## src/rtl/cpu_isa_pkg.sv

```systemverilog
// cpu_isa_pkg: opcodes, instruction width and sequencer states shared by the sequencer.
package cpu_isa_pkg;
  localparam int INSTR_W = 8;
  localparam logic [3:0] OP_ADD    = 4'h0;
  localparam logic [3:0] OP_SUB    = 4'h1;
  localparam logic [3:0] OP_MUL    = 4'h4;
  localparam logic [3:0] OP_DIV    = 4'h5;
  localparam logic [3:0] OP_OUT_WR = 4'h6;
  localparam logic [3:0] OP_OUT_RD = 4'h7;
  localparam logic [3:0] OP_JUMP   = 4'hE;
  localparam logic [3:0] OP_HALT   = 4'hF;
  typedef enum logic [2:0] {IDLE, FETCH, EVAL, TGT, ISSUE, HALTED} seq_state_e;
endpackage

```

## src/rtl/seq_prog_mem.sv

```systemverilog
// seq_prog_mem: program RAM with one write port and a registered (1-cycle) read.
module seq_prog_mem
  import cpu_isa_pkg::*;
#(
  parameter int DEPTH  = 32,
  parameter int ADDR_W = 5
) (
  input  logic               clk,
  input  logic               we_i,
  input  logic [ADDR_W-1:0]  waddr_i,
  input  logic [INSTR_W-1:0] wdata_i,
  input  logic [ADDR_W-1:0]  raddr_i,
  output logic [INSTR_W-1:0] rdata_o
);
  logic [INSTR_W-1:0] mem_q [DEPTH];
  logic [INSTR_W-1:0] rdata_q;
  always_ff @(posedge clk) begin
    if (we_i) mem_q[waddr_i] <= wdata_i;
    rdata_q <= mem_q[raddr_i];
  end
  assign rdata_o = rdata_q;
endmodule

```

## src/rtl/instruction_sequencer.sv

```systemverilog
// instruction_sequencer: steps a program counter through program RAM, resolves JUMP/HALT
// locally and hands every other byte to the decoder over valid/ready.
module instruction_sequencer
  import cpu_isa_pkg::*;
#(
  parameter int DEPTH  = 32,
  parameter int ADDR_W = 5
) (
  input  logic               clk,
  input  logic               rst,
  input  logic               load_en,
  input  logic [ADDR_W-1:0]  load_addr,
  input  logic [INSTR_W-1:0] load_data,
  input  logic               start,
  input  logic               instr_ready,
  output logic               instr_valid,
  output logic [INSTR_W-1:0] instruction,
  output logic [ADDR_W-1:0]  pc,
  output logic               busy,
  output logic               halted,
  output logic [15:0]        issued_count
);
  seq_state_e         state_q;
  logic [ADDR_W-1:0]  pc_q;
  logic [INSTR_W-1:0] instr_q;
  logic               valid_q;
  logic [15:0]        cnt_q;
  logic [INSTR_W-1:0] rdata;
  logic [ADDR_W-1:0]  raddr;
  logic               idle_like;
  assign idle_like = (state_q == IDLE) || (state_q == HALTED);
  // EVAL looks one byte ahead so a JUMP target is already read when TGT runs
  assign raddr = (state_q == EVAL) ? pc_q + 1'b1 : pc_q;
  seq_prog_mem #(.DEPTH(DEPTH), .ADDR_W(ADDR_W)) u_mem (
    .clk     (clk),
    .we_i    (load_en && idle_like),
    .waddr_i (load_addr),
    .wdata_i (load_data),
    .raddr_i (raddr),
    .rdata_o (rdata)
  );
  always_ff @(posedge clk) begin
    if (rst) begin
      state_q <= IDLE;
      pc_q    <= '0;
      instr_q <= '0;
      valid_q <= 1'b0;
      cnt_q   <= '0;
    end else begin
      case (state_q)
        IDLE, HALTED: if (start) begin
          state_q <= FETCH;
          pc_q    <= '0;
          cnt_q   <= '0;
        end
        FETCH: state_q <= EVAL;
        EVAL: begin
          if (rdata[7:4] == OP_HALT) state_q <= HALTED;
          else if (rdata[7:4] == OP_JUMP) begin
            state_q <= TGT;
            pc_q    <= pc_q + 1'b1;
          end else begin
            state_q <= ISSUE;
            instr_q <= rdata;
            valid_q <= 1'b1;
          end
        end
        TGT: begin
          state_q <= FETCH;
          pc_q    <= rdata[ADDR_W-1:0];
        end
        ISSUE: if (instr_ready) begin
          state_q <= FETCH;
          valid_q <= 1'b0;
          pc_q    <= pc_q + 1'b1;
          cnt_q   <= cnt_q + {15'd0, ~&cnt_q};
        end
        default: state_q <= IDLE;
      endcase
    end
  end
  assign instr_valid  = valid_q;
  assign instruction  = instr_q;
  assign pc           = pc_q;
  assign busy         = !idle_like;
  assign halted       = state_q == HALTED;
  assign issued_count = cnt_q;
endmodule

```

## config.mk

```make
export PLATFORM = ihp-sg13g2
export DESIGN_NAME = instruction_sequencer
export DESIGN_NICKNAME = d
export VERILOG_FILES = /design/src/rtl/cpu_isa_pkg.sv /design/src/rtl/seq_prog_mem.sv /design/src/rtl/instruction_sequencer.sv
export SDC_FILE = /design/constraint.sdc
export NUM_CORES = 1
export LEC_CHECK = 0
export BUFFER_PORTS_ARGS = -buffer_cell sg13g2_buf_2
export CORE_UTILIZATION = 40
export DETAILED_ROUTE_END_ITERATION = 6
export PLACE_DENSITY_LB_ADDON = 0.08
export SLEW_MARGIN = 20
export SYNTH_ARGS = -nofsm -noshare
export SYNTH_HDL_FRONTEND = slang
export SYNTH_SLANG_ARGS = --single-unit
```

## constraint.sdc

```tcl
create_clock -name clk -period 1.9 [get_ports clk]
set_clock_uncertainty 0.15 [all_clocks]
set_input_delay 0.38 -clock clk [delete_from_list [all_inputs] [get_ports clk]]
set_output_delay 0.38 -clock clk [all_outputs]
set_load 0.1 [all_outputs]
```

==> summary.md, run 1 <==
- run status: complete, no violations
- share of power burned in registers: 57.2%
- Period Utilization, post-route: 97.12%
- Core Rows: 70
- Metal3 wirelength from detailed routing: 29200 um
- Static Leak: 2.511 uW
- Die ar.: 90640 um2
- Data required, critical path: 1.94 ns
- arrival time worst endpoint: 1.88 ns
- initial detailed-routing violation count: 449
- total via count in the routed design: 10630
- starting utilization of the core area: 40.32%
- RSZ-0062 raised after global routing: yes
- setup violation total in the final timing report: 0
- setup slack of the most critical reg-to-reg path: 0.05 ns
- combinational power share: 13.5%
- maximum fanout along the worst path: 8
- horizontal die dimension: 301.1 um
- Hold Path Cell Cnt: 2
- diode count: 0
- # H-tree levels: 3
- overall die height: 301.1 um
- Sink Count: 297
- kind of start point of the critical path: flop
- setup TNS: 0 ns
- flip-flop and latch count after synthesis: 297
- worst vdd ir: 4645 uV
- hold path startpoint: rst
- HPWL after detailed placement: 46170 um
- first-pass GRT wire length: 88880 um
- first-pass iteration count of the detailed router: 4
- reg-to-reg critical path startpoint: state_q[0]
- max-fanout violation count: 0
- top sig layer: Metal5
- core box area: 70240 um2
- final setup slack of the worst path: 0.05466 ns
- total number of yosys warnings: 1
- global placer's final weighted congestion: 0.4813
- port bufs: 49
- final critical delay including setup and external delays: 1.845 ns
- area added between synthesis and finish: 18.24%
- leading cell type in the layout, fill and taps excluded: sg13g2_mux2_1
- clock tree from TritonCTS: done
- Net Sw Power: 3532 uW
- hold crit path type: in2reg
- Highest Clock Rate: 0.5419 GHz
- transition time at the pin with the least slew margin: 0.3343 ns
- Final Hold Vio Count: 0
- Post-Synthesis Mean Instance Area: 21.18 um2
- fin. max-slew vios: 0
- number of global-route vias before repair: 11410
- hold worst-path end: state_q[2]
- Synth cell types: 41
- commonest cells after routing, fill and taps aside: 342 x sg13g2_mux2_1, 297 x sg13g2_tiehi, 294 x sg13g2_dfrbpq_1, 126 x sg13g2_buf_1, 102 x sg13g2_buf_2
- final routed wire length divided by cell count: 33.77 um
- worst-case reg-to-reg path depth: 9
- DR vias/cell: 5.870
- Post-Route WL: 61130 um
- fraction of layout instances using a drive strength above 1: 12.49%
- maximum number of pins on one net before global-route repair: 9
- number of buffers between clock root and the deepest sink: 3
- wire length on Metal2: 31120 um
- power density over the cells: 548.9 nW/um2
- post-synthesis cell count: 1337
- Metal4 wire length: 614 um
- clock latency of the later-clocked register in the worst-skew pair: 0.33 ns
- worst slack, placed: -0.1013 ns
- clock slew at the register clock pins of the worst setup and hold paths: 0.03 ns
- Slew Limit Headroom: 86.67%
- final hold slack: 0.1247 ns
- Global Route Usage Sum: 8.804%
- post-synthesis instance area: 28320 um2
- cell-internal power: 14840 uW
- Max-Cap Viols: 0
- remaining routing DRC violations: 0
- number of clock buffers inserted by TritonCTS: 47
- clock network fraction of design power: 29.3%
- cell at the root of the clock tree: sg13g2_buf_8
- number of well taps: 0
- total overflow reported by the global router: 0
- initial antenna violation count: 0
- Reg2Reg Capture Point: u_mem.rdata_o[5]
- Boundary Pins: 50
- Post-layout nets: 1826
- switching power as a share of total power: 19.22%
- classification of the worst setup path: reg2reg
- sequential-to-total area share from yosys stat: 51.39%
- Antenna Nets Post-Route: 0
- type of destination of the critical path: flop
==> stage by stage <==
stage,power (uW),util (%),cell area [um2],instances
2_1_floorplan,12240,-,30460,1633
3_3_place_gp,12990,44.40,31190,1743
3_5_place_dp,13020,44.40,31190,1743
4_1_cts,18410,47.42,33300,1797
5_1_grt,18990,47.67,33480,1810
6_report,18380,47.67,33480,1810
==> repair_timing <==
action | CTS | global route
setup buffers | 3 | 14
gates resized for setup | 4 | 24
endpoints found under the setup margin | 5 | 7
pin swaps | 3 | 13
gates cloned | 0 | 0
hold buffers | 0 | 0
==> flip-flops by register name, indices dropped and copies added (netlist names) <==
name	cells
instr_valid	1
instruction	8
pc	5
u_mem.mem_q	256
state_q	3
u_mem.rdata_o	8
issued_count	16
==> final cells by class <==
class	count	area [um2]
Clock buffer	50	2072
Clock inverter	1	5.443
Fill cell	3950	36760
Inverter	24	148.8
Multi-Input combinational cell	877	12000
Sequential cell	297	14560
Tie cell	297	2156
Timing Repair Buffer	264	2544
==> synth_stat cells, drive strengths merged <==
library cell	number	share of area, %
mux2	347	22
o21ai	28	0.90
tiehi	1	0.026
a21o	3	0.13
xor2	14	0.72
inv	24	0.49
nand2	68	1.8
nor4	5	0.19
nand3	22	0.70
mux4	20	2.7
a221oi	35	1.8
or4	2	0.10
nand3b	1	0.045
buf	138	5.8
nand2b	16	0.57
nand4	8	0.31
and4	1	0.051
or2	6	0.19
dfrbpq	297	51
nor2b	42	1.4
and3	3	0.13
a22oi	16	0.61
or3	7	0.31
a21oi	62	2.0
nor3	69	2.5
and2	13	0.42
nor2	80	2.1
xnor2	9	0.46
==> routing by layer <==
layer   vias up  global-route usage [%]
Metal5        -                       0
Metal4        8                  0.1035
Metal3      109                   15.32
Metal2     4875                   20.19
Metal1     5633                       -
==> worst max-delay path, stage by stage, from the launching register on <==
cell	delay, ns
sg13g2_dfrbpq_2	0.20
sg13g2_nand2b_2	0.17
sg13g2_nor2_2	0.09
sg13g2_xnor2_1	0.17
sg13g2_buf_8	0.14
sg13g2_buf_1	0.10
sg13g2_buf_2	0.17
sg13g2_mux4_1	0.27
sg13g2_a22oi_1	0.16
sg13g2_nand3_1	0.10
==> power groups by stage <==
stage	combinational [uW]	sequential, uW	clock, uW
CTS	2450	10500	5440
floorplan	1830	10400	0
detailed placement	2430	10600	0
global placement	2410	10600	0
global route	2690	10600	5690
finish	2480	10500	5380
==> logic make-up (layout without fill, tap and decap cells) <==
family | Yosys count | count (layout) | synth area share (%)
and+or+nand+nor | 343 | 343 | 10.74
AOI/OAI and AO/OA | 144 | 144 | 5.425
xor gates and xnor gates | 23 | 23 | 1.179
other | 1 | 297 | 0.02563
DFF | 297 | 297 | 51.39
buffers and inverters | 162 | 339 | 6.312
muxes | 367 | 367 | 24.93
==> worst max-delay path by stage <==
| stage | from | slack, ns | cells after the start | end |
|---|---|---|---|---|
| after global routing | state_q[0] | -0.03 | 9 | u_mem.rdata_o[5] |
| after floorplan | pc[0] | 0.0001 | 10 | u_mem.rdata_o[4] |
| final | state_q[0] | 0.05 | 9 | u_mem.rdata_o[5] |
| after CTS | state_q[0] | 0.009 | 9 | u_mem.rdata_o[5] |
| after global placement | state_q[1] | -0.09 | 10 | u_mem.rdata_o[5] |
| after detailed placement | state_q[1] | -0.10 | 10 | u_mem.rdata_o[5] |
No activity file was read; power rests on OpenSTA's default activity.
==> inputs of run 2 (changes only) <==
==> constraint.sdc (replaced) <==
create_clock -name clk -period 2.32 [get_ports clk]
set_clock_uncertainty 0.15 [all_clocks]
set_input_delay 0.464 -clock clk [delete_from_list [all_inputs] [get_ports clk]]
set_output_delay 0.464 -clock clk [all_outputs]
set_load 0.1 [all_outputs]
==> run 2 against run 1 <==
Global-route usage down 0.28 points. Via count down 1.7%. Sequential share of layout area up 1.0 points. Register-to-register slack better by 0.16 ns. Sequential cell count unchanged. Critical path depth down 1. Critical endpoint is now u_mem.rdata_o[4]. Fmax down 12%. Total power down 19%. Die area unchanged. Combinational power down 22%. Sequential power down 18%. Clock power down 18%.
==> summary.md, run 2 (synthesis gave the netlist of run 1 again) <==
- clock latency of the later-clocked register in the worst-skew pair: 0.32 ns, about the same
- Slew Limit Headroom: 81.70%, -5.0 points
- number of clock buffers inserted by TritonCTS: 47, unchanged
- flip-flop count of the largest register, all copies and words added: 256, unchanged
- kind of start point of the critical path: flop
- wire length on Metal2: 29250 um, -6.0%
- setup violation total in the final timing report: 0, unchanged
- Static Leak: 2.537 uW, +1.0%
- horizontal die dimension: 301.1 um, unchanged
- first-pass iteration count of the detailed router: 4, unchanged
- cell at the root of the clock tree: sg13g2_buf_8
- Period Utilization, post-route: 90.82%, -6.3 points
- Global Route Usage Sum: 8.525%, -0.28 points
- sum of internal, switching and leakage power: 14910 uW, -19%
- Sink Count: 297, unchanged
- final critical delay including setup and external delays: 2.107 ns, +0.2618 ns
- number of well taps: 0, unchanged
- # H-tree levels: 3, unchanged
- Post-Route WL: 58900 um, -3.6%
- core box area: 70240 um2, unchanged
- Net Sw Power: 2827 uW, -20%
- Max-Cap Viols: 0, unchanged
- DR vias/cell: 5.926, +0.95%
- Data required, critical path: 2.36 ns, +0.42 ns
- global placer's final weighted congestion: 0.4551, -5.4%
- Metal3 wirelength from detailed routing: 29090 um, -0.36%
- Highest Clock Rate: 0.4746 GHz, -12%
- number of buffers between clock root and the deepest sink: 3, unchanged
- switching power as a share of total power: 18.96%, -0.26 points
- Metal4 wire length: 550 um, -10%
- maximum number of pins on one net before global-route repair: 9, unchanged
- hold_buf cts: 0, unchanged
- first-pass GRT wire length: 86130 um, -3.1%
- hold crit path type: reg2reg
- Antenna Nets Post-Route: 0, unchanged
- overall die height: 301.1 um, unchanged
- fraction of layout instances using a drive strength above 1: 8.792%, -3.7 points
- maximum fanout along the worst path: 8, unchanged
- Post-Layout Cell Count: 1763, -2.6%
- setup TNS: 0 ns, unchanged
- max-fanout violation count: 0, unchanged
- area added between synthesis and finish: 15.42%
- total via count in the routed design: 10450, -1.7%
- Post-Place Cells: 1712, -1.8%
- port bufs: 49, unchanged
- Die ar.: 90640 um2, unchanged
- leading cell type in the layout, fill and taps excluded: sg13g2_mux2_1
- commonest cells after routing, fill and taps aside: 346 x sg13g2_mux2_1, 297 x sg13g2_dfrbpq_1, 297 x sg13g2_tiehi, 137 x sg13g2_buf_1, 77 x sg13g2_nor2_1
- Core Rows: 70, unchanged
- run status: complete, no violations
- combinational power share: 13.0%, -0.5 points
- Most flops, register: u_mem.mem_q
- share of power burned in registers: 57.5%, +0.3 points
- initial antenna violation count: 0, unchanged
- total overflow reported by the global router: 0, unchanged
- # resized after CTS: 0, -4
- classification of the worst setup path: reg2reg
- clock slew at the register clock pins of the worst setup and hold paths: 0.03 ns, about the same
- clock tree from TritonCTS: done
- number of global-route vias before repair: 11310, -0.81%
- diode count: 0, unchanged
- type of destination of the critical path: flop
- cell-internal power: 12080 uW, -19%
- arrival time worst endpoint: 2.15 ns, +0.27 ns
- final routed wire length divided by cell count: 33.41 um, -1.1%
- transition time at the pin with the least slew margin: 0.4590 ns, +0.1246 ns
- clock network fraction of design power: 29.5%, +0.2 points
- starting utilization of the core area: 40.32%, unchanged
- RSZ-0062 raised after global routing: no
- Final Hold Vio Count: 0, unchanged
- Post-layout nets: 1779, -2.6%
- Boundary Pins: 50, unchanged
- initial detailed-routing violation count: 387, -14%
- fin. max-slew vios: 0, unchanged
- power density over the cells: 456.2 nW/um2, -17%
- worst vdd ir: 5640 uV, +21%
- setup bufs post-CTS: 0, -3
- HPWL after detailed placement: 44330 um, -4.0%
- remaining routing DRC violations: 0, unchanged
## run 2: cell count changes in the layout (fill, tap and decap cells not counted), sizes merged
cell | before | now
buf | 314 | 267
## run 2: critical path: stages, from the launching register on
cell and delay (ns):
sg13g2_dfrbpq_1 0.18, sg13g2_nand2b_2 0.19, sg13g2_nor2_2 0.09, sg13g2_xnor2_1 0.38, sg13g2_buf_4 0.26, sg13g2_buf_2 0.17
sg13g2_mux4_1 0.27, sg13g2_a22oi_1 0.18, sg13g2_nand3_1 0.11
## run 2: cell type report
cell class | count | area [um2]
Timing Repair Buffer | 217 | 1789
Clock buffer | 50 | 2072
Clock inverter | 1 | 5.443
Fill cell | 4008 | 37550
Inverter | 24 | 139.7
Multi-Input combinational cell | 877 | 11970
Sequential cell | 297 | 14550
Tie cell | 297 | 2156
## run 2: power groups by stage
stage               clock [uW]  sequential (uW)  combinational (uW)
finish                    4400             8570                1940
global route              4650             8660                2120
CTS                       4460             8580                1940
detailed placement           0             8640                1920
global placement             0             8630                1920
floorplan                    0             8520                1500
## run 2: per-stage QoR
stage / util, % / area, um2 / setup slack, ns / hold WS [ns]
after floorplan: - / 30460 / 0.4201 / 0.1233
after global placement: 43.57 / 30600 / 0.1325 / 0.1363
after detailed placement: 43.57 / 30600 / 0.1184 / 0.1421
after CTS: 46.53 / 32680 / 0.1068 / 0.1379
after global routing: 46.53 / 32680 / 0.04544 / 0.1314
final: 46.53 / 32680 / 0.2129 / 0.1435
## run 2: path summary, 6_finish.rpt
kind | start | endpoint | slack [ns] | depth (start not counted)
worst min-delay path | instruction[4] | instruction[4] | 0.14 | 2
worst max register to register | state_q[0] | u_mem.rdata_o[4] | 0.21 | 8
worst max-delay path | state_q[0] | u_mem.rdata_o[4] | 0.21 | 8
worst min register to register | instruction[4] | instruction[4] | 0.14 | 2
## run 2: layer usage
metal,vias up,global-route usage (%),share of wire (%)
Metal5,-,0,0
Metal4,0,0,0.93
Metal3,84,15.47,49
Metal2,4834,18.85,50
Metal1,5529,-,-
==> inputs of run 3 (changes only) <==
--- a/config.mk
+++ b/config.mk
@@ -6,7 +6,9 @@
 export NUM_CORES = 1
 export LEC_CHECK = 0
 export BUFFER_PORTS_ARGS = -buffer_cell sg13g2_buf_2
+export CORE_MARGIN = 20
 export CORE_UTILIZATION = 40
+export CTS_CLUSTER_DIAMETER = 100
 export DETAILED_ROUTE_END_ITERATION = 6
 export PLACE_DENSITY_LB_ADDON = 0.08
 export SLEW_MARGIN = 20
==> run 3 against run 2 <==
Fmax down 1.3%. Critical path depth rose by 1. Final cell count grew 0.34%. Sequential cell count is the same. Utilization increased by 0.73 points. Worst setup slack worse by 0.027 ns. Critical path type unchanged. Largest power group unchanged. Via count rose by 1.4%. Total power is 0.17% lower. First-iteration DRC count grew 31%. Register-to-register slack worse by 0.03 ns. Combinational power hardly changed.
==> summary.md, run 3 (synthesis gave the netlist of run 1 again) <==
- run status: complete, no violations
- Reg2Reg Capture Point: u_mem.rdata_o[7]
- worst path cell trace: buf_1 > buf_1 > buf_1 > buf_1 > nor3_1 > a221oi_1 > a221oi_1 > nor3_1 > a21o_1
- reg-to-reg critical path startpoint: pc[1]
- transition time at the pin with the least slew margin: 0.5602 ns, +0.1012 ns
- core box area: 69230 um2, -1.4%
- Post-Place Cells: 1717, +0.29%
- diode count: 0, unchanged
- maximum fanout along the worst path: 8, unchanged
- setup TNS: 0 ns, unchanged
- number of well taps: 0, unchanged
- port bufs: 49, unchanged
- DR vias/cell: 5.988, +1.1%
- final critical delay including setup and external delays: 2.134 ns, +0.02732 ns
- area added between synthesis and finish: 15.56%
- HPWL after detailed placement: 45140 um, +1.8%
- Core Rows: 69, -1.4%
- Crit path buffers/inverters: 4, +2
- # H-tree levels: 3, unchanged
- cell with the largest stage delay on the worst path: sg13g2_dfrbpq_1
- global placer's final weighted congestion: 0.4888, +7.4%
- remaining routing DRC violations: 0, unchanged
- Slew Limit Headroom: 77.66%, -4.0 points
- final routed wire length divided by cell count: 33.79 um, +1.1%
- classification of the worst setup path: reg2reg
- initial detailed-routing violation count: 506, +31%
- hold path startpoint: instruction[0]
- number of global-route vias before repair: 11400, +0.74%
- clock latency of the later-clocked register in the worst-skew pair: 0.32 ns, about the same
- commonest cells after routing, fill and taps aside: 346 x sg13g2_mux2_1, 297 x sg13g2_dfrbpq_1, 297 x sg13g2_tiehi, 144 x sg13g2_buf_1, 77 x sg13g2_nor2_1
- worst vdd ir: 8188 uV, +45%
- Design Area, Final: 32720 um2, +0.12%
- first-pass iteration count of the detailed router: 5, +1
- fraction of layout instances using a drive strength above 1: 8.762%, -0.030 points
- Period Utilization, post-route: 92.00%, +1.2 points
- Data required, critical path: 2.37 ns, about the same
- Die ar.: 93670 um2, +3.3%
- setup violation total in the final timing report: 0, unchanged
- fin. max-slew vios: 0, unchanged
- clock slew at the register clock pins of the worst setup and hold paths: 0.03 ns, about the same
- area used by sequential logic in the layout: 14550 um2, unchanged
- maximum number of pins on one net before global-route repair: 9, unchanged
- RSZ-0062 raised after global routing: no
- flip-flop count of the largest register, all copies and words added: 256, unchanged
- number of clock buffers inserted by TritonCTS: 47, unchanged
- Post-Route WL: 59770 um, +1.5%
- Post-Layout Cell Count: 1769, +0.34%
- leading cell type in the layout, fill and taps excluded: sg13g2_mux2_1
- arrival time worst endpoint: 2.18 ns, +0.03 ns
- Antenna Nets Post-Route: 0, unchanged
- initial antenna violation count: 0, unchanged
- Highest Clock Rate: 0.4685 GHz, -1.3%
- slowest cell delay on critical path: 0.27 ns, -0.11 ns
- hold worst-path end: instruction[0]
- hold_buf cts: 0, unchanged
- cell family with the largest share of critical-path delay: buffers and inverters
- dominant cell type by count on the critical path: sg13g2_buf_1
- clock tree from TritonCTS: done
- Metal4 wire length: 1085 um, +97%
- worst-case reg-to-reg path depth: 9, +1
- layout filler cell count: 3980, -0.70%
- # resized after CTS: 0, unchanged
- Sink Count: 297, unchanged
- total via count in the routed design: 10590, +1.4%
- Most flops, register: u_mem.mem_q
- overall die height: 306.1 um, +1.7%
- total overflow reported by the global router: 0, unchanged
- area taken by multi-input logic gates: 11970 um2, unchanged
- starting utilization of the core area: 40.90%, +0.58 points
- first-pass GRT wire length: 87820 um, +2.0%
- Max-Cap Viols: 0, unchanged
- Final Hold Vio Count: 0, unchanged
- wire length on Metal2: 29290 um, +0.12%
- Global Route Usage Sum: 8.319%, -0.21 points
- setup bufs post-CTS: 0, unchanged
- horizontal die dimension: 306.1 um, +1.7%
- number of buffers between clock root and the deepest sink: 3, unchanged
- Static Leak: 2.464 uW, -2.9%
- max-fanout violation count: 0, unchanged
- power density over the cells: 454.9 nW/um2, -0.29%
- kind of start point of the critical path: flop
- Boundary Pins: 50, unchanged
- Post-layout nets: 1784, +0.28%
- type of destination of the critical path: flop
- Hold Path Cell Cnt: 2, unchanged
- setup slack of the most critical reg-to-reg path: 0.19 ns, -0.03 ns
- cell at the root of the clock tree: sg13g2_buf_8
- Metal3 wirelength from detailed routing: 29370 um, +0.96%
- area of placed instances: 30660 um2, +0.18%
- hold crit path type: reg2reg
-- run 3: cell count changes in the layout (fill, tap and decap cells not counted) --
| cell | previous run | this run |
|---|---|---|
| sg13g2_buf_4 | 2 | 3 |
| sg13g2_buf_2 | 74 | 70 |
| sg13g2_buf_1 | 137 | 144 |
| sg13g2_buf_16 | 41 | 40 |
| sg13g2_inv_2 | 2 | 4 |
| sg13g2_buf_8 | 13 | 15 |
| sg13g2_inv_1 | 22 | 21 |
-- run 3: worst max path at each step --
stage	from	end	slack, ns	cells past startpoint
floorplan	pc[0]	u_mem.rdata_o[4]	0.42	10
detailed placement	pc[1]	u_mem.rdata_o[7]	0.21	9
finish	pc[1]	u_mem.rdata_o[7]	0.19	9
global placement	pc[1]	u_mem.rdata_o[7]	0.21	9
CTS	pc[1]	u_mem.rdata_o[7]	0.18	9
global route	pc[1]	u_mem.rdata_o[7]	0.004	9
-- run 3: cell type report --
| cell class | instances | area share [%] |
|---|---|---|
| Clock buffer | 50 | 6.266 |
| Clock inverter | 2 | 0.04436 |
| Inverter | 24 | 0.4269 |
| Multi-Input combinational cell | 877 | 36.58 |
| Sequential cell | 297 | 44.46 |
| Tie cell | 297 | 6.587 |
| Timing Repair Buffer | 222 | 5.628 |
-- run 3: routing by layer --
| metal | GRT usage [%] | vias to the layer above | part of all wire [%] |
|---|---|---|---|
| Metal1 | - | 5546 | - |
| Metal2 | 18.76 | 4904 | 49 |
| Metal3 | 14.85 | 139 | 49 |
| Metal4 | 0 | 4 | 1.8 |
| Metal5 | 0 | - | 0.040 |
-- run 3: worst reg2reg max path: cells and delay by family, from the launching register on --
kind	cells	stage delay (ns)
AOI/OAI and AO/OA	3	0.49
DFF	1	0.27
and+or+nand+nor	2	0.28
buffers and inverters	4	0.84
-- run 3: per-stage QoR --
step	utilization [%]	worst slack, ns	power, uW	hold WS (ns)
after floorplan	-	0.4201	10020	0.1233
after detailed placement	44.28	0.2113	10550	0.1395
after global routing	47.27	0.004017	15360	0.1459
after global placement	44.28	0.2082	10540	0.1357
final	47.27	0.1855	14880	0.1433
after CTS	47.27	0.1845	14940	0.1475
-- run 3: where the power goes --
group / switching (uW) / internal [uW]
Combinational: 883 / 1030
Clock: 1560 / 2820
Sequential: 392 / 8200
